### config.mk
export PLATFORM = asap7
export DESIGN_NAME = commit_perf_monitor
export DESIGN_NICKNAME = d
export VERILOG_FILES = /design/src/rtl/commit_perf_monitor.sv
export SDC_FILE = /design/constraint.sdc
export NUM_CORES = 1
export LEC_CHECK = 0
export BUFFER_PORTS_ARGS = -buffer_cell BUFx2_ASAP7_75t_R
export CORE_AREA = 1 1 17.1 17.3
export CORNER = TC
export DETAILED_ROUTE_END_ITERATION = 12
export DIE_AREA = 0 0 18.1 18.3
export MAX_ROUTING_LAYER = M5
export PLACE_DENSITY = 0.76
export SLEW_MARGIN = 20
export SYNTH_ARGS = -nofsm -noshare
export SYNTH_HDL_FRONTEND = slang
export SYNTH_SLANG_ARGS = --single-unit
### constraint.sdc
# times in ps, capacitances in fF
create_clock -name clk -period 469 [get_ports clk]
set_clock_uncertainty 5 [all_clocks]
set_input_delay 46.9 -clock clk [delete_from_list [all_inputs] [get_ports clk]]
set_output_delay 46.9 -clock clk [all_outputs]
set_load 0.5 [all_outputs]
### src/rtl/commit_perf_monitor.sv
// Commit-stage performance monitor: counts run cycles, micro-ops and RISC-V ops, and flags goal/timeout end conditions.
// Optional COMMIT_PERF_SATURATE_EN: counters saturate at all-ones instead of wrapping.
module commit_perf_monitor #(
  parameter int unsigned COMMIT_WIDTH   = 2,
  parameter int unsigned PC_WIDTH       = 32,
  parameter int unsigned GOAL_CMP_WIDTH = 16,
  parameter int unsigned CNT_WIDTH      = 32
) (
  input  logic                             clk,
  input  logic                             rst,
  input  logic                             start,
  input  logic                             clear,
  input  logic [COMMIT_WIDTH-1:0]          commit,
  input  logic [COMMIT_WIDTH-1:0]          commitFirstMop,
  input  logic [COMMIT_WIDTH*PC_WIDTH-1:0] commitPC,
  input  logic                             goalEnable,
  input  logic [PC_WIDTH-1:0]              goalPC,
  input  logic [CNT_WIDTH-1:0]             maxCycles,
  output logic [CNT_WIDTH-1:0]             cycleCount,
  output logic [CNT_WIDTH-1:0]             microOpCount,
  output logic [CNT_WIDTH-1:0]             riscvOpCount,
  output logic [PC_WIDTH-1:0]              lastCommittedPC,
  output logic                             goalReached,
  output logic                             timeout,
  output logic                             done
);

  localparam int unsigned LANE_W = $clog2(COMMIT_WIDTH + 1);

  typedef enum logic [1:0] {IDLE, RUN, GOAL, TIMEOUT} state_t;

  state_t                 state;
  logic [LANE_W-1:0]      mop_cnt;
  logic [LANE_W-1:0]      rv_cnt;
  logic                   any_commit;
  logic                   goal_hit;
  logic [PC_WIDTH-1:0]    last_pc_c;
  logic [CNT_WIDTH-1:0]   cycle_next;
  logic                   timeout_hit;
  logic                   unused_goal_hi;

  // Only the low goal bits take part in the compare.
  assign unused_goal_hi = ^goalPC[PC_WIDTH-1:GOAL_CMP_WIDTH];

  function automatic logic [CNT_WIDTH-1:0] cnt_add(input logic [CNT_WIDTH-1:0] a,
                                                   input logic [CNT_WIDTH-1:0] b);
`ifdef COMMIT_PERF_SATURATE_EN
    logic [CNT_WIDTH:0] sum;
    sum = {1'b0, a} + {1'b0, b};
    return sum[CNT_WIDTH] ? '1 : sum[CNT_WIDTH-1:0];
`else
    return a + b;
`endif
  endfunction

  // Per-cycle lane reduction: popcounts, highest committing PC, goal match.
  always_comb begin
    mop_cnt    = '0;
    rv_cnt     = '0;
    any_commit = 1'b0;
    goal_hit   = 1'b0;
    last_pc_c  = lastCommittedPC;
    for (int i = 0; i < COMMIT_WIDTH; i++) begin
      if (commit[i]) begin
        mop_cnt    = mop_cnt + LANE_W'(1);
        any_commit = 1'b1;
        last_pc_c  = commitPC[i*PC_WIDTH +: PC_WIDTH];
        if (commitFirstMop[i]) rv_cnt = rv_cnt + LANE_W'(1);
        if (goalEnable && (commitPC[i*PC_WIDTH +: GOAL_CMP_WIDTH] == goalPC[GOAL_CMP_WIDTH-1:0]))
          goal_hit = 1'b1;
      end
    end
  end

  assign cycle_next  = cnt_add(cycleCount, CNT_WIDTH'(1));
  assign timeout_hit = (maxCycles != '0) && (cycle_next == maxCycles);
  assign done        = (state == GOAL) || (state == TIMEOUT);

  // State and counters; clear overrides everything except reset.
  always_ff @(posedge clk or posedge rst) begin
    if (rst) begin
      state           <= IDLE;
      cycleCount      <= '0;
      microOpCount    <= '0;
      riscvOpCount    <= '0;
      lastCommittedPC <= '0;
      goalReached     <= 1'b0;
      timeout         <= 1'b0;
    end else if (clear) begin
      state           <= IDLE;
      cycleCount      <= '0;
      microOpCount    <= '0;
      riscvOpCount    <= '0;
      lastCommittedPC <= '0;
      goalReached     <= 1'b0;
      timeout         <= 1'b0;
    end else begin
      case (state)
        IDLE: if (start) state <= RUN;
        RUN: begin
          cycleCount   <= cycle_next;
          microOpCount <= cnt_add(microOpCount, CNT_WIDTH'(mop_cnt));
          riscvOpCount <= cnt_add(riscvOpCount, CNT_WIDTH'(rv_cnt));
          if (any_commit) lastCommittedPC <= last_pc_c;
          // Goal takes precedence when both end conditions land together.
          if (goal_hit) begin
            goalReached <= 1'b1;
            state       <= GOAL;
          end else if (timeout_hit) begin
            timeout <= 1'b1;
            state   <= TIMEOUT;
          end
        end
        default: state <= state;
      endcase
    end
  end

endmodule

======== Word-level counts from Yosys, hierarchy flattened ========
Index checks and enable logic that the tools add are counted.
word-level totals
  register bits ........................... 132
  latch bits .............................. 0
  bits in writable memories ............... 0
  ROM bits ................................ 0
  input bits .............................. 137
  memories ................................ 0
operators by class
  $add $sub $neg .......................... 5
  $mul .................................... 0
  div/mod/pow operators ................... 0
  magnitude comparators ................... 0
  equality and inequality tests ........... 9
  shift-type cells ........................ 0
  mux-type cells .......................... 35
  bitwise operators ....................... 0
  reduce and logical (&&, ||, !) cells .... 16
operator list
  kind                                                                   number
  32-bit two-way mux                                                     11
  32-bit by 2-bit adder with 32-bit output                               2
  32-bit by 1-bit adder with 32-bit output, second input constant        1
  16-bit equality test                                                   2
  32-bit equality test                                                   1
  32-bit nonzero test                                                    1
  1-bit two-way mux                                                      16
  2-bit two-way mux                                                      7
  3-bit AND reduction                                                    3
  2-bit nonzero test                                                     4
  3-bit nonzero test                                                     2
  2-bit by 1-bit adder with 2-bit output, second input constant          2
  2-bit equality test, second input constant                             2
  4-bit != test, second input constant                                   1
  2-bit case mux with 2 select lines                                     1
  1-bit logical AND                                                      3
  3-bit != test, second input constant                                   1
  2-bit by 1-bit equality test with 1-bit output, second input constant  1
  2-bit zero test                                                        1
  2-bit != test, second input constant                                   1
  2-bit AND reduction                                                    1
  1-bit logical OR                                                       1

======== Longest topological paths before layout ========
Gate-level depths: netlist (run 1).
  depth in word-level cells ............... 9
  mapped depth ............................ 11
  mapped depth without buffers ............ 8

======== Worst setup path before layout (run 1) ========
Ideal clock, no wire load.
  path type ............................... register to register
  start point ............................. register cycleCount[18]
  end point ............................... register state[1]
  arrival ................................. 416.2 ps
  required time ........................... 444.4 ps
  slack ................................... 28.2 ps
  cell stages (with the launch flop) ...... 12
  cell sequence ........................... DFFASRHQNx1 -> BUFx2 -> OR4x1 -> OR5x1 -> BUFx2 -> OR3x1 -> BUFx2 -> XNOR2x2 -> AND4x1 -> AND4x1 -> AND4x1 -> OA211x2
on the way
  cells in the longest elaborated chain, start to end .. 5
RTL lines
  item                                      RTL line  source
  from (decl)                               19        output logic [CNT_WIDTH-1:0] cycleCount,
  from (signal assigned)                    101       cycleCount <= cycle_next;
  32-bit by 1-bit adder with 32-bit output  52        return a + b;
  32-bit equality test                      76        assign timeout_hit = (maxCycles != '0) && (cycle_next == maxCycles);
  1-bit logical AND                         76
  4-bit != test (no line)                   --
  3-bit AND reduction (no line)             --
  to (signal assigned)                      114       default: state <= state;
  to (decl)                                 32        state_t state;
Every way passes these cells.
A chain may end at the register's enable or synchronous reset.

======== Worst setup path in the final report (run 1) ========
  start point ............................. register cycleCount[14]
  end point ............................... register state[1]
Same word-level chain as after synthesis.

==> metrics.cfg, run 1 <==
[route]
route.vias.total=9976
first_pass_iters=4
wl_per_cell_um=2.050
wl_m2_mm=1.053
ant_nets=0
drt-initial-drc-count=251
m4_length_um=373
routed_via_density=6.796
drc=0
wl_mm=3.010
wl_m3_mm=1.452

[final_layout]
drive_gt1_frac=0.4310
utilization=0.6162
finalInstanceArea_um2=160.1
antenna_cells=0
fin_nets=1472
areaGrowthSynthToFinish_pct=26.32
fin_cells=1468

[synthesis]
synth_area_leader_cell=DFFASRHQNx1
ys.flop_type=DFFASRHQNx1
netlist_top_cells_area=DFFASRHQNx1 (39%), XNOR2x2 (10%), INVx1 (5.1%)
yosys.area_share.adder=0.002071
synth_area_um2=126.7
syn_avg_cell_area_um2=0.1345
yosysWarnings=1
synth-xor-area-share=0.1245
yosys.area_share.simple=0.2514
ys_seq_area_frac=0.3948
async_flop_share=1.000
synth_comb_area_leader=simple AND/OR/NAND/NOR gates
yosysUniqueCellTypes=36
synth_top_area_share=0.3948
yosys_register_bits=132
syn_inst=942
synth_compound_area_frac=0.1477

[floorplan]
dieWidth_um=18.10
num_rows=60
die_area_um2=331.2
start_util=0.4878
die_h_um=18.30
core_area_um2=259.8
io_pins=268

[worst_setup_path]
r2r_setup_slack_ps=21
worstPathArrival_ps=506
crit_slowest_cell=DFFASRHQNx1
crit_start=cycleCount[14]
worstPathMaxFanout=7
cpLargestDelayFamily=simple AND/OR/NAND/NOR gates
critPathLaunchType=flop
r2r_start=cycleCount[14]
r2r_cells=9
cp_data_required_time_ps=527
critical_path_class=reg -> reg
cp_cell_sequence=OR4x1, OR5x1, BUFx3, NOR3x1, XNOR2x2, OA21x2, AND5x1, AND4x1, OA211x2
cpPeakStageDelay_ps=85
endpoint=state[1]
worst-path-buf-inv=1
critical_path_depth=9
end_kind=flop
r2r_end=state[1]

[cts]
cts.clk_slew.worst_paths_ps=18
post_cts_resized=0
htreeDepth=4
cts_tree=done
postCtsSetupBuffers=0
cts_inserted_buffers=17
cts_root_buffer=BUFx4
clock-sinks=132
insertion_delay_ps=85
clock_path_buffers=2
ctsHoldBuffers=3

[timing]
fin_crit_ps=448.3
tightest_slew_ps=239.7
slew_violations=0
setup_violations=0
slew_headroom=0.2510
max_freq_ghz=2.231
rsz0062_at_grt=no
tns_ps=0
fin_crit_sh=0.9559
hold_viol=0

[pwr]
clkPwrFrac=0.485
peakVddDrop_mv=2.219
intPower_mw=0.4507
powerDensity_nw_per_um2=4310
seq_power_share=0.308
sw_frac_of_total=0.3467
power_frac_comb=0.207
p_sw_mw=0.2393
power.static_leakage_nw=127.6

[flow_run]
timing.max_cap.violations=0

[placed_design]
portBuffers=251
gp_congestion=0.6751
dp.cells=1430
dpl_cell_area_um2=153.8
dpl.hpwl_mm=2.345

[min_path]
hp-class=in -> reg

[outcome]
outcome=completed

[global_routing]
grt_pass1_wl_mm=4.623
grt_pass1_vias=9404
grt_max_degree=77
grt_remaining_overflow=0
track_usage=0.1398

## power groups by stage
stage,Sequential (mW),Clock (mW),Combinational [mW]
floorplan,0.216,0,0.0979
CTS,0.212,0.338,0.143
global placement,0.217,0,0.141
global route,0.213,0.348,0.151
finish,0.212,0.335,0.143
detailed placement,0.217,0,0.142
## cell usage after synthesis (all sizes together), types with 4 or more instances
master / number
AND4: 13
NAND2: 53
AND5: 9
OA211: 44
AND3: 47
AND2: 70
XOR2: 13
AO32: 4
AOI211: 5
BUF: 47
OAI21: 38
OR2: 28
AO21: 54
OR4: 41
XNOR2: 85
NOR3: 6
OR5: 8
NOR2: 16
OR3: 51
OA21: 14
DFFASRHQN: 132
INV: 149
## worst min-delay path by stage
stage                                start                  end  slack, ps  cells after the start
final                         commitPC[31]  lastCommittedPC[31]          5                      3
after global routing          commitPC[24]  lastCommittedPC[24]        0.3                      3
after CTS                              rst  lastCommittedPC[19]          1                      3
after detailed placement  microOpCount[19]     microOpCount[19]         62                      1
after global placement      cycleCount[25]       cycleCount[25]         62                      1
after floorplan             cycleCount[25]       cycleCount[25]         56                      1
## layout make-up
type / count / area (um2)
clock buffers: 18 / 3.543
clock inverters: 14 / 2.289
fillers: 1430 / 99.71
inverters: 149 / 6.590
multi-input cells: 613 / 66.63
flip-flops and latches: 132 / 50.04
well taps: 120 / 3.499
tie cells: 132 / 5.774
repair buffers: 290 / 21.74
## routing by layer
| layer | GRT usage | up-vias | part of all wire |
|---|---|---|---|
| M1 | - | 3791 | - |
| M2 | 0.2366 | 5381 | 0.35 |
| M3 | 0.2112 | 662 | 0.48 |
| M4 | 0.04625 | 142 | 0.12 |
| M5 | 0.03408 | 0 | 0.043 |
| M6 | - | 0 | 0 |
| M7 | - | - | 0 |
## state kept, by name, summed over array words and instances, names as in the netlist
register	flops
cycleCount	32
riscvOpCount	32
goalReached	1
microOpCount	32
lastCommittedPC	32
state	2
timeout	1
## per-stage QoR
step                      total power, mW  hold WS [ps]  worst slack [ps]
final                              0.6901         5.069             20.69
after global routing               0.7114        0.2978             19.88
after CTS                          0.6936         1.010             30.72
after detailed placement           0.3591         62.35             37.50
after global placement             0.3584         62.13             40.17
after floorplan                    0.3142         55.70             28.18
## worst register-to-register path: stages, from the launching register on
cell and delay (ps):
DFFASRHQNx1 85, OR4x1 51, OR5x1 54, BUFx3 28, NOR3x1 27, XNOR2x2 39
OA21x2 23, AND5x1 42, AND4x1 40, OA211x2 32
## cell usage in the layout (no fill, tap or decap), types with 47 or more instances in the layout
cell,n
AO21x1,53
DFFASRHQNx1,132
NAND2x1,53
INVx1,146
TIEHIx1,132
XNOR2x2,81
OR3x1,51
AND3x1,47
AND2x2,69
BUFx2,257
## cell families (layout without fill, tap and decap cells)
logic type | Yosys count | in the layout
buffers and inverters | 196 | 471
other | 1 | 132
adder cells (fa/ha/maj) | 2 | 2
XOR/XNOR | 98 | 98
AND/OR/NAND/NOR | 343 | 343
AO/OA/AOI/OAI | 170 | 170
flip-flops | 132 | 132
Note: power is estimated with default switching activity, not from simulation.
==> run 2, diff against run 1 <==
- RECOVER_POWER: default -> 50
==> run 2 against run 1 <==
Against the previous run:
- the flow now finishes with violations (max-capacitance violations, max-slew violations)
- routed wire length is essentially flat
- critical path depth is the same
- clock power is essentially flat
- final cell count is the same
- largest power group unchanged
==> metrics.cfg, run 2 (synthesis results as in run 1) <==
[final_layout]
fin_cells=1468
final_cell_mix=BUFx2 (258), INVx1 (147), DFFASRHQNx1 (132), TIEHIx1 (132), XNOR2x2 (81)
fill_cells=1433
finalInstanceArea_um2=160.0
final_common_cell=BUFx2
areaGrowthSynthToFinish_pct=26.23
drive_gt1_frac=0.4303
fin_nets=1472
antenna_cells=0

[worst_setup_path]
r2r_cells=9
cpLargestDelayFamily=simple AND/OR/NAND/NOR gates
cp_data_required_time_ps=527
r2r_setup_slack_ps=20
worstPathMaxFanout=7
r2r_start=cycleCount[14]
cp_cell_sequence=OR4x1, OR5x1, BUFx3, NOR3x1, XNOR2x2, OA21x2, AND5x1, AND4x1, OA211x2
r2r_end=state[1]
cpPeakStageDelay_ps=85
critical_path_class=reg -> reg
end_kind=flop
worstPathArrival_ps=506
critPathLaunchType=flop
worst-path-buf-inv=1
crit_slowest_cell=DFFASRHQNx1

[global_routing]
grt_remaining_overflow=0
track_usage=0.1398
grt_max_degree=77
grt_pass1_vias=9404
grt_pass1_wl_mm=4.623

[route]
ant_nets=0
wl_per_cell_um=2.051
route.vias.total=9983
wl_mm=3.011
drc=0
drt-initial-drc-count=259
routed_via_density=6.800
first_pass_iters=4

[cts]
clock_path_buffers=2
insertion_delay_ps=85
post_cts_resized=0
postCtsSetupBuffers=0
clock-sinks=132
cts_inserted_buffers=17
cts_tree=done
cts_root_buffer=BUFx4
htreeDepth=4
cts.clk_slew.worst_paths_ps=18

[timing]
slew_violations=77
hold_viol=0
holdWs_ps=5.075
fin_crit_ps=448.6
tightest_slew_ps=690.4
setup_violations=0
fin_crit_sh=0.9565
tns_ps=0
max_freq_ghz=2.229
slew_headroom=-1.158
rsz0062_at_grt=no

[pwr]
peakVddDrop_mv=2.219
power.static_leakage_nw=127.4
sw_frac_of_total=0.3464
clkPwrFrac=0.485
power_frac_comb=0.207
p_sw_mw=0.2389
intPower_mw=0.4505
seq_power_share=0.308
powerDensity_nw_per_um2=4310
p_total_mw=0.6896

[min_path]
whs_path_depth=3
hp-class=in -> reg
worstHoldStart=commitPC[31]
hold_path_end=lastCommittedPC[31]

[placed_design]
portBuffers=251
dpl_cell_area_um2=153.8
gp_congestion=0.6751
dp.cells=1430
dpl.hpwl_mm=2.345

[floorplan]
dieWidth_um=18.10
die_area_um2=331.2
die_h_um=18.30
io_pins=268
start_util=0.4878
num_rows=60
core_area_um2=259.8

[flow_run]
timing.max_cap.violations=1

[outcome]
outcome=finished, violations left
violations=max-capacitance violations, max-slew violations

==> run 2: cell types whose count changed in the layout (fill, tap and decap cells not counted) <==
cell / change
INVx4: -1
BUFx2: +1
INVx1: +1
BUFx6f: -1
==> run 2: worst max-delay path by stage <==
stage	from	cells past startpoint	to	slack, ps
3_3_place_gp	cycleCount[14]	9	state[1]	40
4_1_cts	cycleCount[14]	9	state[1]	31
3_5_place_dp	riscvOpCount[2]	8	riscvOpCount[31]	38
6_report	cycleCount[14]	9	state[1]	20
5_1_grt	rst	5	cycleCount[25]	14
2_1_floorplan	cycleCount[18]	11	state[1]	28
==> run 2: repair_timing <==
action / in CTS / in global routing
setup endpoints to repair: 0 / 0
hold buffers: 3 / 3
endpoints found under the hold margin: 27 / 5
==> run 2: cell type report <==
cell class / instances / area, um2 / share of cell area
Timing Repair Buffer: 290 / 21.67 / 0.1354
Clock inverter: 14 / 2.289 / 0.01431
Inverter: 149 / 6.546 / 0.04092
Clock buffer: 18 / 3.543 / 0.02215
Sequential cell: 132 / 50.04 / 0.3128
Tie cell: 132 / 5.774 / 0.03609
Multi-Input combinational cell: 613 / 66.63 / 0.4165
Tap cell: 120 / 3.499 / 0.02187
==> run 2: worst min-delay path: cells and delay by family <==
family | cells | cell delay (ps)
buffers and inverters | 1 | 15
AO/OA/AOI/OAI | 2 | 47
==> run 2: per-layer routing <==
metal	routed length (um)	GRT usage
M2	1052	0.2366
M4	372	0.04625
M6	0	-
M3	1457	0.2112
M7	0	-
M5	129	0.03408
==> run 2: power by group through the flow <==
| stage | Combinational, mW | Sequential, mW | Clock [mW] |
|---|---|---|---|
| global route | 0.150 | 0.213 | 0.348 |
| detailed placement | 0.142 | 0.217 | 0 |
| global placement | 0.141 | 0.217 | 0 |
| CTS | 0.143 | 0.212 | 0.338 |
| floorplan | 0.0979 | 0.216 | 0 |
| finish | 0.143 | 0.212 | 0.334 |
==> run 2: stage by stage <==
stage / utilization / setup slack [ps]
finish: 0.6158 / 20.42
global route: 0.6158 / 14.46
CTS: 0.6154 / 30.72
detailed placement: 0.5921 / 37.50
global placement: 0.5921 / 40.17
floorplan: - / 28.18
==> run 3, diff against run 2 <==
==> constraint.sdc (replaced) <==
# times in ps, capacitances in fF
create_clock -name clk -period 469 [get_ports clk]
set_clock_uncertainty 5 [all_clocks]
set_input_delay 93.8 -clock clk [delete_from_list [all_inputs] [get_ports clk]]
set_output_delay 93.8 -clock clk [all_outputs]
set_load 0.5 [all_outputs]
==> run 3 against run 2 <==
Against the previous run:
- final cell count decreased by 0.27%
- core utilization fell by 0.15 points
- global-route usage is 0.35 points higher
- highest routed layer unchanged
- the flow still finishes with violations (max-capacitance violations, max-slew violations)
==> metrics.cfg, run 3 (synthesis results as in run 1) <==
[outcome]
outcome=finished, violations left
violations=max-capacitance violations, max-slew violations

[final_layout]
areaGrowthSynthToFinish_pct=25.92
final_cell_mix=BUFx2 (258), INVx1 (147), DFFASRHQNx1 (132), TIEHIx1 (132), XNOR2x2 (81)
final_common_cell=BUFx2
drive_gt1_frac=0.4286
fin_nets=1468
antenna_cells=0
utilization=0.6143
finalInstanceArea_um2=159.6

[placed_design]
dpl.hpwl_mm=2.366
post-place-ws_ps=27.63
dpl_cell_area_um2=154.0
portBuffers=251
gp_congestion=0.6727

[route]
routed_via_density=6.852
first_pass_iters=4
top_layer=M5
wl_mm=3.032
m4_length_um=402
route.vias.total=10030
drc=0
wl_m2_mm=1.038
drt-initial-drc-count=175
wl_per_cell_um=2.071
ant_nets=0
wl_m3_mm=1.478

[floorplan]
num_rows=60
start_util=0.4878
core_area_um2=259.8
die_h_um=18.30
die_area_um2=331.2
dieWidth_um=18.10
io_pins=268

[pwr]
power.static_leakage_nw=127.0
power_frac_comb=0.206
seq_power_share=0.309
intPower_mw=0.4498
peakVddDrop_mv=2.201
clkPwrFrac=0.485
sw_frac_of_total=0.3462
powerDensity_nw_per_um2=4312
p_sw_mw=0.2382

[cts]
htreeDepth=4
post_cts_resized=0
insertion_delay_ps=85
clock-sinks=132
clock_path_buffers=2
postCtsSetupBuffers=0
cts_root_buffer=BUFx4
cts_inserted_buffers=17
cts.clk_slew.worst_paths_ps=16
ctsHoldBuffers=0
cts_tree=done

[timing]
setup_violations=0
rsz0062_at_grt=no
tightest_slew_ps=620.7
setup_ws_ps=18.99
slew_violations=72
hold_viol=0
tns_ps=0
slew_headroom=-0.9396
fin_crit_ps=450.0
max_freq_ghz=2.222
fin_crit_sh=0.9595

[worst_setup_path]
worstPathArrival_ps=508
worstPathMaxFanout=7
r2r_setup_slack_ps=19
cp_data_required_time_ps=527
critPathLaunchType=flop
critical_path_class=reg -> reg
end_kind=flop

[global_routing]
grt_remaining_overflow=0
grt_pass1_wl_mm=4.732
grt_pass1_vias=9420
grt_max_degree=72
track_usage=0.1434

[flow_run]
timing.max_cap.violations=1

[min_path]
hp-class=in -> reg

run 3: area by class of cell:
cell class / count / area (um2)
fill: 1460 / 100.2
timing repair buffer: 286 / 21.32
clock buffer: 18 / 3.543
clock inverter: 14 / 2.245
inverter: 149 / 6.546
tie: 132 / 5.774
sequential: 132 / 50.04
multi-input combinational: 613 / 66.63
tap: 120 / 3.499
run 3: worst max-delay path: stages, from the launching register on:
cell and delay [ps]:
DFFASRHQNx1 66, OR5x1 63, BUFx2 39, NOR2x1 31, XNOR2x2 43, XNOR2x2 29
AND5x1 43, AND5x1 41, AND4x1 37, OA211x2 30
run 3: final timing paths:
check                      cells after the start      startpoint                   to
min                                            4           start             state[0]
max reg2reg                                    9   cycleCount[3]             state[1]
max in group asynchronous                      3             rst       cycleCount[24]
min in group asynchronous                      2             rst  lastCommittedPC[19]
max                                            9   cycleCount[3]             state[1]
min reg2reg                                    1  cycleCount[25]       cycleCount[25]
run 3: metal layers:
layer | track usage | vias to the layer above
M1 | - | 3782
M2 | 0.2417 | 5400
M3 | 0.2186 | 699
M4 | 0.04934 | 151
M5 | 0.03119 | 0
M6 | - | 0
M7 | - | -
run 3: metrics by stage:
stage	hold WS (ps)	instances	total power, mW
after floorplan	55.70	1073	0.3142
after global placement	59.19	1432	0.3590
after detailed placement	59.24	1432	0.3598
after CTS	37.77	1464	0.6924
after global routing	40.34	1464	0.7106
final	43.40	1464	0.6882
run 3: power groups by stage:
| stage | registers (mW) | logic (mW) | clock network [mW] |
|---|---|---|---|
| final | 0.213 | 0.142 | 0.334 |
| after global routing | 0.213 | 0.150 | 0.348 |
| after CTS | 0.213 | 0.143 | 0.337 |
| after detailed placement | 0.217 | 0.143 | 0 |
| after global placement | 0.217 | 0.142 | 0 |
| after floorplan | 0.216 | 0.0979 | 0 |
